$ cat config.mk
export PLATFORM = ihp-sg13g2
export DESIGN_NAME = dmem_arbiter_flat
export DESIGN_NICKNAME = d
export VERILOG_FILES = /design/src/rtl/dmem_arbiter_if.sv /design/src/rtl/dmem_arbiter.sv /design/src/flat_wrapper.sv
export SDC_FILE = /design/constraint.sdc
export NUM_CORES = 1
export LEC_CHECK = 0
export CAP_MARGIN = 20
export CORE_AREA = 20 20 83 86
export DETAILED_ROUTE_END_ITERATION = 10
export DIE_AREA = 0 0 103 106
export DONT_BUFFER_PORTS = 1
export GPL_TIMING_DRIVEN = 0
export MAX_ROUTING_LAYER = Metal4
export PLACE_DENSITY_LB_ADDON = 0.08
export SLEW_MARGIN = 20
export SYNTH_ARGS = -nofsm -noshare
export SYNTH_HDL_FRONTEND = slang
export SYNTH_SLANG_ARGS = --single-unit
export TNS_END_PERCENT = 1
$ cat constraint.sdc
create_clock -name clk -period 1 [get_ports clk]
set_input_delay 0.25 -clock clk [delete_from_list [all_inputs] [get_ports clk]]
set_output_delay 0.25 -clock clk [all_outputs]
set_load 0.03 [all_outputs]
$ cat src/rtl/dmem_arbiter_if.sv
// Requester/dmem bus shared by the two dmem ports and the data memory.
// The slave modport is the arbiter's view; master is the environment's view.
interface dmem_arbiter_if #(
   parameter int DWIDTH = 4
);
   logic [1:0]        req;
   logic [1:0]        we;
   logic [DWIDTH-1:0] adr0;
   logic [DWIDTH-1:0] adr1;
   logic [DWIDTH-1:0] wd0;
   logic [DWIDTH-1:0] wd1;
   logic [1:0]        gnt;
   logic [1:0]        rvalid;
   logic [DWIDTH-1:0] rdata;
   logic              mem_we;
   logic [DWIDTH-1:0] mem_adr;
   logic [DWIDTH-1:0] mem_wd;
   logic [DWIDTH-1:0] mem_rd;

   modport slave (
      input  req, we, adr0, adr1, wd0, wd1, mem_rd,
      output gnt, rvalid, rdata, mem_we, mem_adr, mem_wd
   );

   modport master (
      output req, we, adr0, adr1, wd0, wd1, mem_rd,
      input  gnt, rvalid, rdata, mem_we, mem_adr, mem_wd
   );
endinterface

$ cat src/rtl/dmem_arbiter.sv
// Round-robin arbiter sharing a single-port dmem between the CPU (port 0) and
// the loader/debug port (port 1), with a bounded burst and registered read return.
module dmem_arbiter #(
   parameter int DWIDTH    = 4,
   parameter int MAX_BURST = 4
) (
   input  logic           clk,
   input  logic           reset,
   dmem_arbiter_if.slave  bus
);

   localparam int             CW        = $clog2(MAX_BURST + 1);
   localparam logic [CW-1:0]  BURST_MAX = CW'(MAX_BURST);
   localparam logic [CW-1:0]  BURST_ONE = CW'(1);

   typedef enum logic [0:0] {
      IDLE  = 1'b0,
      SERVE = 1'b1
   } state_t;

   state_t            state_r;
   state_t            state_nxt_s;
   logic              owner_r;
   logic              owner_nxt_s;
   logic              last_r;
   logic              last_nxt_s;
   logic [CW-1:0]     burst_cnt_r;
   logic [CW-1:0]     burst_nxt_s;
   logic [1:0]        rvalid_r;
   logic [DWIDTH-1:0] rdata_r;

   logic              req_own_s;
   logic              req_oth_s;
   logic [1:0]        gnt_s;
   logic              mem_we_s;
   logic [DWIDTH-1:0] mem_adr_s;
   logic [DWIDTH-1:0] mem_wd_s;

   function automatic logic [1:0] port_onehot(input logic port);
      return port ? 2'b10 : 2'b01;
   endfunction

   // Dmem pins and grant follow the owner's live inputs while serving.
   always_comb begin
      gnt_s     = 2'b00;
      mem_we_s  = 1'b0;
      mem_adr_s = '0;
      mem_wd_s  = '0;
      if (state_r == SERVE) begin
         gnt_s     = port_onehot(owner_r);
         mem_we_s  = bus.we[owner_r];
         mem_adr_s = owner_r ? bus.adr1 : bus.adr0;
         mem_wd_s  = owner_r ? bus.wd1  : bus.wd0;
      end else begin
         gnt_s     = 2'b00;
         mem_we_s  = 1'b0;
      end
   end

   // Next-state logic: selection from IDLE, burst accounting and hand-over in SERVE.
   always_comb begin
      state_nxt_s = state_r;
      owner_nxt_s = owner_r;
      last_nxt_s  = last_r;
      burst_nxt_s = burst_cnt_r;
      req_own_s   = bus.req[owner_r];
      req_oth_s   = bus.req[~owner_r];
      case (state_r)
         IDLE: begin
            if (bus.req != 2'b00) begin
               state_nxt_s = SERVE;
               burst_nxt_s = BURST_ONE;
               // On a tie the port that was not served last wins.
               if (bus.req == 2'b11) begin
                  owner_nxt_s = ~last_r;
               end else begin
                  owner_nxt_s = bus.req[1];
               end
            end else begin
               state_nxt_s = IDLE;
            end
         end
         SERVE: begin
            if (req_oth_s && (!req_own_s || (burst_cnt_r == BURST_MAX))) begin
               owner_nxt_s = ~owner_r;
               burst_nxt_s = BURST_ONE;
               last_nxt_s  = owner_r;
            end else if (req_own_s) begin
               if (burst_cnt_r != BURST_MAX) begin
                  burst_nxt_s = burst_cnt_r + BURST_ONE;
               end else begin
                  burst_nxt_s = BURST_MAX;
               end
            end else begin
               state_nxt_s = IDLE;
               last_nxt_s  = owner_r;
            end
         end
         default: begin
            state_nxt_s = IDLE;
         end
      endcase
   end

   // Arbitration state registers.
   always_ff @(posedge clk or negedge reset) begin
      if (!reset) begin
         state_r     <= IDLE;
         owner_r     <= 1'b0;
         last_r      <= 1'b1;
         burst_cnt_r <= '0;
      end else begin
         state_r     <= state_nxt_s;
         owner_r     <= owner_nxt_s;
         last_r      <= last_nxt_s;
         burst_cnt_r <= burst_nxt_s;
      end
   end

   // Read return: capture dmem data at the end of a granted read.
   always_ff @(posedge clk or negedge reset) begin
      if (!reset) begin
         rvalid_r <= 2'b00;
         rdata_r  <= '0;
      end else if ((state_r == SERVE) && !bus.we[owner_r]) begin
         rvalid_r <= port_onehot(owner_r);
         rdata_r  <= bus.mem_rd;
      end else begin
         rvalid_r <= 2'b00;
         rdata_r  <= rdata_r;
      end
   end

   assign bus.gnt     = gnt_s;
   assign bus.mem_we  = mem_we_s;
   assign bus.mem_adr = mem_adr_s;
   assign bus.mem_wd  = mem_wd_s;
   assign bus.rvalid  = rvalid_r;
   assign bus.rdata   = rdata_r;

endmodule
$ cat src/flat_wrapper.sv
// flat-port wrapper written by rule: the top's interface ports become plain ports
module dmem_arbiter_flat 
#(
   parameter int DWIDTH    = 4,
   parameter int MAX_BURST = 4
)
  (clk, reset, bus_req, bus_we, bus_adr0, bus_adr1, bus_wd0, bus_wd1, bus_mem_rd, bus_gnt, bus_rvalid, bus_rdata, bus_mem_we, bus_mem_adr, bus_mem_wd);
  dmem_arbiter_if #(.DWIDTH(DWIDTH)) bus_i ();
  input  logic clk;
  input  logic reset;
  input wire logic [$bits(bus_i.req)-1:0] bus_req;
  input wire logic [$bits(bus_i.we)-1:0] bus_we;
  input wire logic [$bits(bus_i.adr0)-1:0] bus_adr0;
  input wire logic [$bits(bus_i.adr1)-1:0] bus_adr1;
  input wire logic [$bits(bus_i.wd0)-1:0] bus_wd0;
  input wire logic [$bits(bus_i.wd1)-1:0] bus_wd1;
  input wire logic [$bits(bus_i.mem_rd)-1:0] bus_mem_rd;
  output wire logic [$bits(bus_i.gnt)-1:0] bus_gnt;
  output wire logic [$bits(bus_i.rvalid)-1:0] bus_rvalid;
  output wire logic [$bits(bus_i.rdata)-1:0] bus_rdata;
  output wire logic [$bits(bus_i.mem_we)-1:0] bus_mem_we;
  output wire logic [$bits(bus_i.mem_adr)-1:0] bus_mem_adr;
  output wire logic [$bits(bus_i.mem_wd)-1:0] bus_mem_wd;
  assign bus_i.req = bus_req;
  assign bus_i.we = bus_we;
  assign bus_i.adr0 = bus_adr0;
  assign bus_i.adr1 = bus_adr1;
  assign bus_i.wd0 = bus_wd0;
  assign bus_i.wd1 = bus_wd1;
  assign bus_i.mem_rd = bus_mem_rd;
  assign bus_gnt = bus_i.gnt;
  assign bus_rvalid = bus_i.rvalid;
  assign bus_rdata = bus_i.rdata;
  assign bus_mem_we = bus_i.mem_we;
  assign bus_mem_adr = bus_i.mem_adr;
  assign bus_mem_wd = bus_i.mem_wd;
  dmem_arbiter #(.DWIDTH(DWIDTH), .MAX_BURST(MAX_BURST)) u_core (.clk(clk), .reset(reset), .bus(bus_i));
endmodule
==> results of run 1 <==
[kinds of logic after synthesis]
kind of cell           count (synthesis)  share of synthesized area
multiplexers                           5                     0.0705
buffers and inverters                  7                     0.0339
AND/OR/NAND/NOR                       34                      0.230
flip-flops                            12                      0.457
AO/OA/AOI/OAI                         27                      0.209
[timing repair]
action	CTS	global route
setup buffers	5	2
gates resized for setup	21	1
hold buffers	0	0
hold endpoints to repair	0	0
setup endpoints to repair	12	11
pin swaps	7	7
[critical path: cells and delay by family, from the launching register on]
kind / cells / cell delay, ps
AOI/OAI and AO/OA: 1 / 160
and+or+nand+nor: 1 / 70
DFF: 1 / 220
buffers and inverters: 2 / 180
[layer usage]
layer   global-route usage  wire length, um  vias to the layer above  share of wire
Metal1                   -                -                      329              -
Metal2               0.103             1590                      254           0.50
Metal3              0.0681             1590                        2           0.50
Metal4                   0               17                        0         0.0053
Metal5                   -                0                        -              0
[sequential cells by signal, indices dropped and copies added, names as in the netlist]
signal	cells
u_core.state_r	1
u_core.bus.rvalid	2
u_core.last_r	1
u_core.bus.rdata	4
u_core.burst_cnt_r	3
u_core.owner_r	1
[report_power, final]
part	total [mW]	internal, mW	switching [mW]
logic	0.430	0.202	0.229
clock network	0.157	0.0602	0.0965
registers	0.893	0.789	0.104
[layout by cell type, fill, tap and decap left out, types with 3 or more instances in the layout]
master	instances
o21ai_1	5
mux2_1	5
dfrbpq_1	10
and2_2	3
nand2b_1	8
a21oi_1	8
nand2_1	12
inv_1	4
a21oi_2	9
buf_1	7
buf_2	5
[final cells by class]
cell class,instances,share of cell area
Buffer,2,0.0216
Clock buffer,3,0.0180
Inverter,5,0.0192
Multi-Input combinational cell,66,0.465
Sequential cell,12,0.391
Timing Repair Buffer,10,0.0851
[worst paths after layout]
path                                start                     to  slack [ps]  cells past startpoint
max in group asynchronous           reset    u_core.bus.rdata[2]         800                      0
max                        u_core.owner_r         bus_mem_adr[1]         -60                      4
min                             bus_we[0]   u_core.bus.rvalid[0]         120                      1
min reg2reg                 u_core.last_r          u_core.last_r         310                      2
max reg2reg                u_core.owner_r  u_core.burst_cnt_r[1]          50                      6
min in group asynchronous           reset         u_core.owner_r         170                      0
[through the flow]
step,utilization,instances,setup WS [ps],setup TNS (ps)
3_5_place_dp,0.347,88,-92.8,-721
6_report,0.401,98,-58.9,-430
5_1_grt,0.401,98,-134,-995
3_3_place_gp,0.341,85,-28.9,-130
2_1_floorplan,-,85,94.2,0
4_1_cts,0.396,96,-65.2,-512
==> metrics.txt, run 1 <==
status=finished with violations; violated checks=setup timing; vias in the first global route=617; area of the multi-input gates=704 um2; worst path cell trace=buf_2, buf_8, nand2_1, a21oi_2; WP data arrival=between 800 and 900 ps; final wirelength=3.20 mm; first-pass GRT wire length=roughly 4.7 mm; period utilisation layout=1.06; TritonCTS Buffers=3; Clock Root Buffer=buf_2; CP Class=flop to output pin; # IOs=43; Rows=16; Total Nets Final=126; core area=roughly 3800 um2; Min Hold Slack=~120 ps; Antenna Cells=0; number of distinct library cells after synthesis=22; leading post-synthesis cells by cell area=dfrbpq_1 46%, a21oi_1 11%, nand2_1 7.3%; Mapped Avg Cell Area=about 15 um2; initial core utilization=0.341; crit-path max cell delay=220 ps; required time of the worst setup path=750 ps; CTS tree=built; tap cells=0; Slowest-stage cell, CP=dfrbpq_2; DRT Pass-1 Iters=3; Pwr Total=1.48 mW; Worst Tran Pin Value=224 ps; minimum clock period=1060 ps; Slew HR=0.911; CP Max Fanout=8; leakage=148 nW; Vias/cell=5.97; hold crit path type=primary input to flop; Design Area, Final=~1500 um2; drt initial violations=50; Pins Over Slew Limit=0; drt wl/cell=32.7 um; Yosys top cell by area=dfrbpq_1; PD cells=978 nW/um2; Layout Area Growth over Synthesis=17.6%; CP endpoint kind=output pin; Fmax=944 MHz; post-synthesis sequential area ratio=0.457; vias after detailed routing=585; top cell type's share of synthesized area=0.457; DP Area=1310 um2; final RePlAce weighted congestion=~0.76; largest net degree at the start of global routing=13; Yosys warnings=1; # port buffers=0; initial antenna violation count=0; crit path launch type=flop; DP HPWL=2.48 mm; final hold violations=0; Max Cap Viol=0; total congestion overflow=0; DRC violations left=0; Clock Skews=~5 ps; Die ar.=around 11000 um2; RSZ-0062 raised after global routing=yes; Filler Cells Inserted=approximately 240; Final setup viols=9; Post-Syn Nets=between 100 and 150; CTS clk-pin slew, worst paths=70 ps; DIE HEIGHT=around 110 um; TritonCTS Sinks=12; setup ws final=-58.9 ps; max-fanout violation count=0; share of cells above drive strength 1=0.286; H-tree levels=1; Total GRT Usage=0.0585; Post-synth top cells=16 x a21oi_1, 13 x nand2_1, 12 x dfrbpq_1; Sequential Area=591 um2; VDD IR max=about 3.9 mV; Die Width=slightly above 100 um; FF+latch count, synth=12; ys flop type=dfrbpq_1; clock latency on the worst-skew pair=170 ps; Cells after Synth=85; most frequent cell after synthesis=a21oi_1; Post-Syn Area=1290 um2; Bufs on Longest Clock Path=2; post-route ant nets=0
No activity file was read; power rests on OpenSTA's default activity.
==> inputs of run 2 (changes only) <==
--- a/config.mk
+++ b/config.mk
@@ -13,6 +13,7 @@
 export GPL_TIMING_DRIVEN = 0
 export MAX_ROUTING_LAYER = Metal4
 export PLACE_DENSITY_LB_ADDON = 0.08
+export SETUP_SLACK_MARGIN = 0.05
 export SLEW_MARGIN = 20
 export SYNTH_ARGS = -nofsm -noshare
 export SYNTH_HDL_FRONTEND = slang
==> metrics.txt, run 2 (same netlist as run 1, synthesis figures left out) <==
status=finished with violations; violated checks=setup timing; H-tree levels=1; Vias/cell=5.95; Filler Cells Inserted=about 240; TritonCTS Sinks=12; Switching Fraction=0.290; commonest non-fill, non-tap cell in the layout=nand2_1; total congestion overflow=0; RSZ-0062 raised after global routing=yes; PD cells=978 nW/um2; Reg power frac=0.603; worst path cell trace=buf_2, buf_8, nand2_1, a21oi_2; drt wl/cell=32.6 um; Clock Power Share=0.107; DP HPWL=between 2 and 2.5 mm; DRT Pass-1 Iters=3; initial core utilization=0.341; Rows=16; TritonCTS Buffers=3; clock latency on the worst-skew pair=170 ps; vias after detailed routing=583; Metal4 Use GR=0; DIE HEIGHT=~110 um; Min Hold Slack=about 120 ps; switching power=about 0.43 mW; WP data arrival=810 ps; Max Cap Viol=0; core area=around 3800 um2; Bufs on Longest Clock Path=2; leakage=148 nW; Slowest-stage cell, CP=dfrbpq_2; drt initial violations=50; Die Width=around 100 um; Final setup viols=9; Metal2 Use GR=0.103; CTS tree=built; Largest register FFs=4; Fmax=942 MHz; setup ws final=-61.3 ps; Clock Root Buffer=buf_2; Slew HR=0.911; VDD IR max=slightly below 4 mV; dpl cells=88; CP Class=flop to output pin; tap cells=0; Total GRT Usage=0.0585; Logic pwr share=0.291; final wirelength=about 3.2 mm; largest net degree at the start of global routing=13; DR WL Metal3=1.59 mm; Layout Area Growth over Synthesis=17.8%; Crit path buffers/inverters=2; initial antenna violation count=0; internal power=about 1.1 mW; Clock Skews=6.65 ps; final hold violations=0; CTS clk-pin slew, worst paths=70 ps; vias in the first global route=617; first-pass GRT wire length=4.68 mm; GRT Metal3 Usage=0.0681; period utilisation layout=1.06; Total Nets Final=about 130; commonest cells after routing, fill and taps aside=12 x nand2_1, 10 x dfrbpq_1, 9 x a21oi_2; Pins Over Slew Limit=0; Design Area, Final=1520 um2; minimum clock period=roughly 1100 ps; # IOs=43; CP Max Fanout=8; Die ar.=10900 um2; max-fanout violation count=0; share of cells above drive strength 1=0.296; crit path launch type=flop; crit-path max cell delay=230 ps; delay-heaviest family, CP=flip-flops; Antenna Cells=0; # port buffers=0; DP Area=1310 um2; DRC violations left=0; WL Metal4=about 21 um; Metal2 Routed Length=1.59 mm; Cell Count, Final, Fillers Out=98; Setup Slack @ Placement=-92.8 ps; post-route ant nets=0; required time of the worst setup path=~750 ps; CP endpoint kind=output pin; Worst Tran Pin Value=224 ps; busiest grt layer=Metal2; final RePlAce weighted congestion=0.755; hold crit path type=primary input to flop
run 2: cell types whose count changed in the layout (fill, tap and decap cells not counted):
cell,delta
buf_1,-1
buf_2,+1
run 2: power groups by stage:
stage / logic (mW) / registers [mW] / clock network (mW)
after floorplan: 0.284 / 0.888 / 0
after global placement: 0.325 / 0.908 / 0
final: 0.431 / 0.893 / 0.158
after CTS: 0.427 / 0.896 / 0.168
after detailed placement: 0.339 / 0.909 / 0
after global routing: 0.468 / 0.906 / 0.182
run 2: worst register-to-register path, delay by kind of cell (launching register included):
kind / cells / stage delay [ps]
simple gates: 2 / 260
flops: 1 / 220
compound gates: 3 / 250
buf+inv: 1 / 90
run 2: routing by layer:
| layer | up-vias | share of wire |
|---|---|---|
| Metal1 | 329 | - |
| Metal2 | 252 | 0.50 |
| Metal3 | 2 | 0.50 |
| Metal4 | 0 | 0.0066 |
| Metal5 | - | 0 |
run 2: stage by stage:
| step | util | TNS, ps | total power [mW] |
|---|---|---|---|
| finish | 0.401 | -453 | 1.48 |
| global route | 0.401 | -994 | 1.56 |
| CTS | 0.398 | -512 | 1.49 |
| detailed placement | 0.347 | -721 | 1.25 |
| global placement | 0.341 | -130 | 1.23 |
| floorplan | - | 0 | 1.17 |
run 2: repair_timing:
| item | CTS | global route |
|---|---|---|
| cloned | 0 | 0 |
| gates resized for setup | 23 | 0 |
| endpoints found under the setup margin | 13 | 14 |
| pin swaps | 11 | 5 |
| hold buffers | 0 | 0 |
| setup buffers | 5 | 2 |
run 2: layout make-up:
type                    instances  area [um2]  share of cell area
multi-input cells              66         704               0.465
flip-flops and latches         12         591               0.390
repair buffers                 10         131              0.0862
plain buffers                   2        32.7              0.0216
inverters                       5        29.0              0.0192
clock buffers                   3        27.2              0.0180
run 2: worst paths after layout:
kind                                start                    end  slack (ps)  cells past startpoint
max in group asynchronous           reset    u_core.bus.rdata[2]         800                      0
max reg2reg                u_core.owner_r  u_core.burst_cnt_r[1]          50                      6
max                        u_core.owner_r         bus_mem_adr[1]         -60                      4
min in group asynchronous           reset         u_core.owner_r         170                      0
min                             bus_we[0]   u_core.bus.rvalid[0]         120                      1
min reg2reg                 u_core.last_r          u_core.last_r         310                      2
==> inputs of run 3 (changes only) <==
--- a/config.mk
+++ b/config.mk
@@ -6,9 +6,9 @@
 export NUM_CORES = 1
 export LEC_CHECK = 0
 export CAP_MARGIN = 20
-export CORE_AREA = 20 20 83 86
+export CORE_MARGIN = 20
+export CORE_UTILIZATION = 29
 export DETAILED_ROUTE_END_ITERATION = 10
-export DIE_AREA = 0 0 103 106
 export DONT_BUFFER_PORTS = 1
 export GPL_TIMING_DRIVEN = 0
 export MAX_ROUTING_LAYER = Metal4
==> metrics.txt, run 3 (same netlist as run 1, synthesis figures left out) <==
Largest register FFs=4; leakage=163 nW; post-route ant nets=0; status=finished with violations; DRT Pass-1 Iters=4; Die ar.=around 11000 um2; minimum clock period=1060 ps; largest net degree at the start of global routing=13; final RePlAce weighted congestion=0.613; drt wl/cell=roughly 33 um; Min Hold Slack=between 100 and 150 ps; tap cells=0; Bufs on Longest Clock Path=2; Total GRT Usage=0.0537; commonest non-fill, non-tap cell in the layout=nand2_1; commonest cells after routing, fill and taps aside=12 x nand2_1, 10 x dfrbpq_1, 9 x a21oi_2; Worst Hold Path EP=u_core.bus.rvalid[0]; Final setup viols=8; # IOs=43; Antenna Cells=0; hold depth=1; PD cells=983 nW/um2; Die Width=107 um; # port buffers=0; setup ws final=-55.8 ps; Pins Over Slew Limit=0; period utilisation layout=1.06; CTS clk-pin slew, worst paths=70 ps; Max Cap Viol=0; hold buffers post-CTS=0; DP HPWL=2.49 mm; initial core utilization=0.321; Slew HR=0.909; final wirelength=3.13 mm; CTS tree=built; Layout Area Growth over Synthesis=16.8%; drt initial violations=45; violated checks=setup timing; Fmax=947 MHz; vias after detailed routing=608; RSZ-0062 raised after global routing=yes; Vias/cell=roughly 6.5; Clock Skews=8.80 ps; Rows=16; vias in the first global route=601; DIE HEIGHT=107 um; dpl cells=88; CP Max Fanout=8; core area=4010 um2; required time of the worst setup path=750 ps; crit path launch type=flop; Setup Slack @ Placement=-96.1 ps; hold crit path type=primary input to flop; CP endpoint kind=output pin; CP Class=flop to output pin; FF-to-FF End=u_core.burst_cnt_r[2]; WP data arrival=810 ps; Total Nets Final=122; TritonCTS Buffers=3; H-tree levels=1; max-fanout violation count=0; FF-to-FF path depth=6; DRC violations left=0; Critical R2R Launch=u_core.owner_r; Clock Root Buffer=buf_2; TritonCTS Sinks=12; total congestion overflow=0; VDD IR max=3.25 mV; r2r setup slk=50 ps; final hold violations=0; final setup TNS=-391 ps; Pwr Total=1.48 mW; first-pass GRT wire length=about 4.5 mm; Cell Count, Final, Fillers Out=94; Worst Tran Pin Value=approximately 230 ps; share of cells above drive strength 1=0.319; clock latency on the worst-skew pair=roughly 170 ps; hold_sp=bus_we[0]; initial antenna violation count=0
[run 3: cell types whose count changed in the layout (fill, tap and decap cells not counted)]
| cell | change |
|---|---|
| buf_1 | -5 |
| buf_8 | +1 |
[run 3: per-layer routing]
| layer | vias to the layer above | GRT usage | routed length (um) |
|---|---|---|---|
| Metal3 | 10 | 0.0623 | 1460 |
| Metal4 | 0 | 0 | 99 |
| Metal5 | - | - | 0 |
| Metal1 | 320 | - | - |
| Metal2 | 278 | 0.0959 | 1570 |
[run 3: metrics by stage]
step / cell area, um2 / util
detailed placement: 1310 / 0.327
global placement: 1290 / 0.321
finish: 1500 / 0.375
CTS: 1490 / 0.371
floorplan: 1290 / -
global route: 1500 / 0.375
[run 3: worst max-delay path by stage]
| stage | startpoint | depth (start not counted) | end |
|---|---|---|---|
| final | u_core.owner_r | 4 | bus_mem_wd[2] |
| after global routing | u_core.owner_r | 4 | bus_mem_adr[3] |
| after global placement | u_core.state_r | 5 | u_core.burst_cnt_r[1] |
| after CTS | u_core.owner_r | 4 | bus_mem_adr[1] |
| after floorplan | u_core.owner_r | 3 | bus_mem_adr[0] |
| after detailed placement | u_core.owner_r | 4 | bus_mem_adr[1] |
[run 3: critical path: stages, from the launching register on]
cell      delay (ps)
dfrbpq_2         220
buf_8             90
buf_16            70
nand2b_1          90
a21oi_2          160
[run 3: final cells by class]
cell class / instances / area (um2)
fill: 270 / 2500
multi-input combinational: 66 / 704
sequential: 12 / 591
timing repair buffer: 6 / 118
buffer: 2 / 32.7
inverter: 5 / 29.0
clock buffer: 3 / 27.2
[run 3: power by group]
| group | switching (mW) | internal (mW) | total, mW |
|---|---|---|---|
| registers | 0.109 | 0.790 | 0.899 |
| clock network | 0.0937 | 0.0601 | 0.154 |
| logic | 0.224 | 0.199 | 0.424 |
[run 3: repair_timing]
action,4_1_cts,5_1_grt
endpoints found under the hold margin,0,0
resized for setup,25,1
setup buffers,3,0
pin swaps,8,4
cloned,0,0
endpoints found under the setup margin,13,17
